[src/rtl/smem_line_packer_if.sv]
// Result-entry input and packed-line output bundle
// shared by smem_line_packer and its neighbours.
interface smem_line_packer_if #(
   parameter int DATA_WIDTH = 64,
   parameter int LINE_WIDTH = 512,
   parameter int SEQ_WIDTH  = 16
);
   localparam int ENTRIES = LINE_WIDTH / DATA_WIDTH;
   localparam int CW      = $clog2(ENTRIES) + 1;

   logic [DATA_WIDTH-1:0] In_data;
   logic                  In_last;
   logic                  In_valid;
   logic                  Stall_out;
   logic [LINE_WIDTH-1:0] Line_out;
   logic [CW-1:0]         Line_count;
   logic [SEQ_WIDTH-1:0]  Line_seq;
   logic                  Line_valid;
   logic                  Line_ready;
   logic                  Overflow_err;

   modport master (
      output In_data, In_last, In_valid, Line_ready,
      input  Stall_out, Line_out, Line_count,
      input  Line_seq, Line_valid, Overflow_err
   );

   modport slave (
      input  In_data, In_last, In_valid, Line_ready,
      output Stall_out, Line_out, Line_count,
      output Line_seq, Line_valid, Overflow_err
   );
endinterface

[src/rtl/smem_line_packer.sv]
// Packs FIFO result entries into wide lines with an
// assembly stage and a backpressured hold stage.
module smem_line_packer #(
   parameter int DATA_WIDTH = 64,
   parameter int LINE_WIDTH = 512,
   parameter int SEQ_WIDTH  = 16
) (
   input logic                Clk,
   input logic                Reset_n,
   smem_line_packer_if.slave  bus
);
   localparam int ENTRIES = LINE_WIDTH / DATA_WIDTH;
   localparam int IW      = $clog2(ENTRIES);
   localparam int CW      = IW + 1;
   localparam logic [CW-1:0] FULL_CNT  = CW'(ENTRIES);
   localparam logic [CW-1:0] LAST_SLOT = CW'(ENTRIES - 1);

   logic [ENTRIES-1:0][DATA_WIDTH-1:0] asm_data_q, asm_data_d;
   logic [CW-1:0]         asm_count_q, asm_count_d;
   logic                  asm_full_q, asm_full_d;
   logic                  hold_valid_q, hold_valid_d;
   logic [LINE_WIDTH-1:0] line_out_q, line_out_d;
   logic [CW-1:0]         line_count_q, line_count_d;
   logic [SEQ_WIDTH-1:0]  line_seq_q, line_seq_d;
   logic [SEQ_WIDTH-1:0]  seq_q, seq_d;
   logic                  ovf_q, ovf_d;
   logic                  transfer;
   logic                  accept;
   logic [CW-1:0]         base;

   // Next state: assembly fill, hold refill/drain, sequence, overflow
   always_comb begin
      transfer     = asm_full_q & (~hold_valid_q | bus.Line_ready);
      accept       = bus.In_valid & (~asm_full_q | transfer);
      base         = transfer ? '0 : asm_count_q;
      asm_data_d   = transfer ? '0 : asm_data_q;
      asm_count_d  = base;
      asm_full_d   = asm_full_q & ~transfer;
      if (accept) begin
         asm_data_d[base[IW-1:0]] = bus.In_data;
         asm_count_d = base + CW'(1);
         asm_full_d  = (asm_count_d == FULL_CNT) | bus.In_last;
      end
      ovf_d        = ovf_q | (bus.In_valid & ~accept);
      hold_valid_d = hold_valid_q & ~bus.Line_ready;
      line_out_d   = line_out_q;
      line_count_d = line_count_q;
      line_seq_d   = line_seq_q;
      seq_d        = seq_q;
      if (transfer) begin
         hold_valid_d = 1'b1;
         line_out_d   = asm_data_q;
         line_count_d = asm_count_q;
         line_seq_d   = seq_q;
         seq_d        = seq_q + SEQ_WIDTH'(1);
      end
   end

   // State registers with synchronous active-low reset
   always_ff @(posedge Clk) begin
      if (!Reset_n) begin
         asm_data_q   <= '0;
         asm_count_q  <= '0;
         asm_full_q   <= 1'b0;
         hold_valid_q <= 1'b0;
         line_out_q   <= '0;
         line_count_q <= '0;
         line_seq_q   <= '0;
         seq_q        <= '0;
         ovf_q        <= 1'b0;
      end else begin
         asm_data_q   <= asm_data_d;
         asm_count_q  <= asm_count_d;
         asm_full_q   <= asm_full_d;
         hold_valid_q <= hold_valid_d;
         line_out_q   <= line_out_d;
         line_count_q <= line_count_d;
         line_seq_q   <= line_seq_d;
         seq_q        <= seq_d;
         ovf_q        <= ovf_d;
      end
   end

   assign bus.Stall_out = hold_valid_q & ~bus.Line_ready &
                          (asm_full_q | (bus.In_valid &
                          ((asm_count_q == LAST_SLOT) | bus.In_last)));
   assign bus.Line_out     = line_out_q;
   assign bus.Line_count   = line_count_q;
   assign bus.Line_seq     = line_seq_q;
   assign bus.Line_valid   = hold_valid_q;
   assign bus.Overflow_err = ovf_q;
endmodule

[src/flat_wrapper.sv]
// flat-port wrapper written by rule: the top's interface ports become plain ports
module smem_line_packer_flat 
#(
   parameter int DATA_WIDTH = 64,
   parameter int LINE_WIDTH = 512,
   parameter int SEQ_WIDTH  = 16
)
  (Clk, Reset_n, bus_In_data, bus_In_last, bus_In_valid, bus_Line_ready, bus_Stall_out, bus_Line_out, bus_Line_count, bus_Line_seq, bus_Line_valid, bus_Overflow_err);
  smem_line_packer_if #(.DATA_WIDTH(DATA_WIDTH), .LINE_WIDTH(LINE_WIDTH), .SEQ_WIDTH(SEQ_WIDTH)) bus_i ();
  input logic Clk;
  input logic Reset_n;
  input wire logic [$bits(bus_i.In_data)-1:0] bus_In_data;
  input wire logic [$bits(bus_i.In_last)-1:0] bus_In_last;
  input wire logic [$bits(bus_i.In_valid)-1:0] bus_In_valid;
  input wire logic [$bits(bus_i.Line_ready)-1:0] bus_Line_ready;
  output wire logic [$bits(bus_i.Stall_out)-1:0] bus_Stall_out;
  output wire logic [$bits(bus_i.Line_out)-1:0] bus_Line_out;
  output wire logic [$bits(bus_i.Line_count)-1:0] bus_Line_count;
  output wire logic [$bits(bus_i.Line_seq)-1:0] bus_Line_seq;
  output wire logic [$bits(bus_i.Line_valid)-1:0] bus_Line_valid;
  output wire logic [$bits(bus_i.Overflow_err)-1:0] bus_Overflow_err;
  assign bus_i.In_data = bus_In_data;
  assign bus_i.In_last = bus_In_last;
  assign bus_i.In_valid = bus_In_valid;
  assign bus_i.Line_ready = bus_Line_ready;
  assign bus_Stall_out = bus_i.Stall_out;
  assign bus_Line_out = bus_i.Line_out;
  assign bus_Line_count = bus_i.Line_count;
  assign bus_Line_seq = bus_i.Line_seq;
  assign bus_Line_valid = bus_i.Line_valid;
  assign bus_Overflow_err = bus_i.Overflow_err;
  smem_line_packer #(.DATA_WIDTH(DATA_WIDTH), .LINE_WIDTH(LINE_WIDTH), .SEQ_WIDTH(SEQ_WIDTH)) u_core (.Clk(Clk), .Reset_n(Reset_n), .bus(bus_i));
endmodule
[config.mk]
export PLATFORM = asap7
export DESIGN_NAME = smem_line_packer_flat
export DESIGN_NICKNAME = d
export VERILOG_FILES = /design/src/rtl/smem_line_packer_if.sv /design/src/rtl/smem_line_packer.sv /design/src/flat_wrapper.sv
export SDC_FILE = /design/constraint.sdc
export NUM_CORES = 2
export LEC_CHECK = 0
export BUFFER_PORTS_ARGS = -buffer_cell BUFx2_ASAP7_75t_R
export CORE_AREA = 1.2 1.2 25.3 43.5
export CORNER = BC
export CTS_BUF_LIST = BUFx4_ASAP7_75t_R
export CTS_CLUSTER_SIZE = 40
export DETAILED_ROUTE_END_ITERATION = 10
export DIE_AREA = 0 0 26.5 44.7
export PLACE_DENSITY = 0.93
export SLEW_MARGIN = 20
export SYNTH_ARGS = -nofsm -noshare
export SYNTH_HDL_FRONTEND = slang
export SYNTH_SLANG_ARGS = --single-unit
[constraint.sdc]
# times in ps, capacitances in fF
create_clock -name Clk -period 430 [get_ports Clk]
set_input_delay 43 -clock Clk [delete_from_list [all_inputs] [get_ports Clk]]
set_output_delay 43 -clock Clk [all_outputs]
set_load 1 [all_outputs]
==> impl_metrics.py <==
metrics = {
    "flow_run": {
        "maxCapViolations": 0,
    },
    "route": {
        "post_drt_wl_per_cell_um": 3.081,
        "num_vias": 51390,
        "antenna_left": 0,
        "drt_iter0_markers": 1661,
        "drc_errors": 0,
        "via_per_inst": 8.321,
        "routed_wl_um": 19030,
        "first_pass_iters": 6,
    },
    "grt": {
        "track_usage": 0.1851,
        "grt_pass1_vias": 45060,
        "grt_pass1_wl_um": 27170,
        "grt_max_degree": 125,
        "gr-total-overflow": 0,
    },
    "sta": {
        "timing.final.ws_setup_ps": 48.72,
        "setup_tns_ps": 0,
        "finalSetupViolations": 0,
        "max_slew_margin": 0.1095,
        "min_period_ps": 381.3,
        "rsz0062_at_grt": "no",
        "worst_pin_slew_ps": 284.9,
        "hold_slack_ps": 10.35,
        "post-route-period-util": 0.8867,
        "fin_skew_ps": 8.681,
        "finalMaxSlewViolations": 0,
        "max_freq_mhz": 2623,
        "hold_viol": 0,
    },
    "synthesis": {
        "ys_warn_count": 1,
        "yosys.area.top_type": "DFFHQNx1",
        "yosysTopAreaCellShare": 0.4768,
        "seq_area_frac_synth": 0.4768,
        "synthCells": 5196,
        "syn_nets": 5265,
        "synth_area_per_cell_um2": 0.1256,
        "ys_top_cells_by_area": "DFFHQNx1 (48%), OA211x2 (11%), OR3x1 (6.7%), INVx1 (6.7%), AND3x1 (5.3%)",
        "ys_ff_latch": 1067,
        "synthTopCellsByCount": "DFFHQNx1 (1067), INVx1 (995), OA211x2 (600)",
        "synth.distinct_cells": 33,
        "async_reset_ff_frac": 0,
        "syn-cell-area_um2": 652.6,
        "yosysMostFrequentCell": "DFFHQNx1",
        "synthFlopType": "DFFHQNx1",
    },
    "worst_setup_path": {
        "r2r_setup_slack_ps": 49,
        "worst_r2r_path_depth": 5,
        "slowest_stage": "DFFHQNx3",
        "critPathMaxStageDelay_ps": 77,
        "r2r_start": "u_core.asm_full_q",
        "r2r_end": "u_core.asm_data_q[201]",
        "cp.required_ps": 508,
        "cp_max_fo": 89,
        "crit_path_start_kind": "register",
        "critPathCaptureType": "register",
        "worstPathArrival_ps": 460,
        "path_class": "reg -> reg",
        "critical_path.cell_chain": "INVx3 -> AND2x6 -> BUFx6f -> OR3x1 -> AOI21x1",
    },
    "die": {
        "rows": 156,
        "die_w_um": 26.50,
        "core_area_um2": 1012,
        "io_pins": 604,
        "die_area_um2": 1185,
        "initial_core_util": 0.6448,
        "die_y_um": 44.70,
    },
    "layout": {
        "drive_above_1_share": 0.4059,
        "stdcell_area_um2": 719.5,
        "area_growth_pct": 10.24,
        "n_antenna_cell": 0,
        "nNetsFinal": 5844,
        "final_cells": 6176,
    },
    "clocking": {
        "cts.sinks": 1067,
        "clk_latency_ps": 98,
        "path_clk_slew_ps": 14,
        "cts_buffer_depth": 3,
        "h-tree-depth": 4,
        "ctsRootBufferMaster": "BUFx4",
        "cts-buffers-inserted": 161,
        "cts_tree": "built",
    },
    "placement": {
        "place_congestion": 0.5757,
        "hpwl_um": 11270,
        "dp.cells": 5720,
        "pre_cts_ws_ps": 112.5,
        "io_buffers": 603,
        "post_dp_cell_area_um2": 679.3,
    },
    "power_and_ir_drop": {
        "leakage_nw": 492.8,
        "power_density_nw_per_um2": 10400,
        "vdd_drop_max_mv": 3.607,
    },
    "min_path": {
        "hold-path-endpoint": "u_core.asm_data_q[407]",
        "whs_path_depth": 4,
        "holdCritPathClass": "in -> reg",
        "min_from": "bus_In_data[23]",
    },
    "status": {
        "status": "finished, final reports clean",
    },
}
## stage by stage
step                      power [W]  utilization
after CTS                  0.007423       0.7100
after detailed placement   0.004902       0.6712
after floorplan            0.004669            -
after global routing       0.007596       0.7108
after global placement     0.004891       0.6710
final                      0.007480       0.7108
## worst max path at each step
| stage | start | to | slack (ps) |
|---|---|---|---|
| finish | u_core.asm_full_q | u_core.asm_data_q[201] | 49 |
| global route | u_core.asm_full_q | u_core.asm_data_q[197] | 49 |
| CTS | u_core.asm_count_q[1] | bus_Stall_out | 59 |
| detailed placement | u_core.asm_full_q | u_core.bus.Line_out[196] | 112 |
| global placement | u_core.asm_full_q | u_core.bus.Line_out[198] | 119 |
| floorplan | u_core.bus.Line_valid | u_core.asm_data_q[462] | 240 |
## metal layers
metal	wire length, um	vias to the layer above	track usage
M5	1592	21	0.09621
M6	14	15	0.0007316
M1	-	18330	-
M3	9245	5353	0.3797
M4	3104	860	0.07361
M7	38	-	0.002700
M2	5033	26810	0.3574
## worst max-delay path: cells and delay by family, from the launching register on
family,cells,cell delay [ps]
AND/OR/NAND/NOR,2,86
buffers and inverters,2,103
flip-flops,1,77
AO/OA/AOI/OAI,1,10
## cells by family (layout without fill, tap and decap cells)
kind of cell    after synthesis  count (layout)  share of synthesized area
compound gates             1169            1169                     0.1957
xor+xnor                      2               2                  0.0004915
buf+inv                    1487            2155                     0.1248
flops                      1067            1067                     0.4768
simple gates               1471            1471                     0.2023
## state kept, by name, indices dropped and copies added, names as in the netlist
register	cells
u_core.asm_count_q	4
u_core.asm_data_q	512
u_core.asm_full_q	1
u_core.bus.Line_count	4
u_core.bus.Line_out	512
u_core.bus.Line_seq	16
u_core.bus.Line_valid	1
u_core.bus.Overflow_err	1
u_core.seq_q	16
## report_power, final
part,internal [W],total (W),switching (W)
Clock,0.00129,0.00262,0.00133
Combinational,0.000403,0.000897,0.000494
Sequential,0.00392,0.00396,0.0000427
## layout by cell type (no fill, tap or decap), types with 2 or more instances in the layout
master / n
AND2x2: 260
AND3x1: 397
AND3x2: 3
AND4x1: 130
AND5x2: 4
AO21x1: 162
AO31x2: 6
AOI21x1: 67
BUFx2: 805
BUFx3: 56
BUFx4: 233
BUFx6f: 41
DFFHQNx1: 1066
INVx1: 994
INVx2: 16
INVx3: 5
INVx4: 2
NAND2x1: 141
NAND2x2: 2
NOR2x1: 6
NOR3x1: 2
OA211x2: 600
OA21x2: 329
OAI21x1: 3
OR2x2: 7
OR3x1: 503
OR4x1: 8
OR4x2: 2
OR5x1: 4
XNOR2x2: 2
## final cells by class
class / count / area (um^2)
Clock inverter: 19 / 1.210
Tap cell: 312 / 9.098
Fill cell: 4096 / 292.7
Clock buffer: 233 / 23.78
Sequential cell: 1067 / 311.2
Timing Repair Buffer: 905 / 70.29
Inverter: 998 / 43.74
Multi-Input combinational cell: 2642 / 260.2
## timing repair
action                                 CTS  global route
resized for setup                        0             0
hold buffers                           196             7
setup buffers                            0             0
endpoints found under the hold margin  510            13
Power figures use the tool's default switching activity.
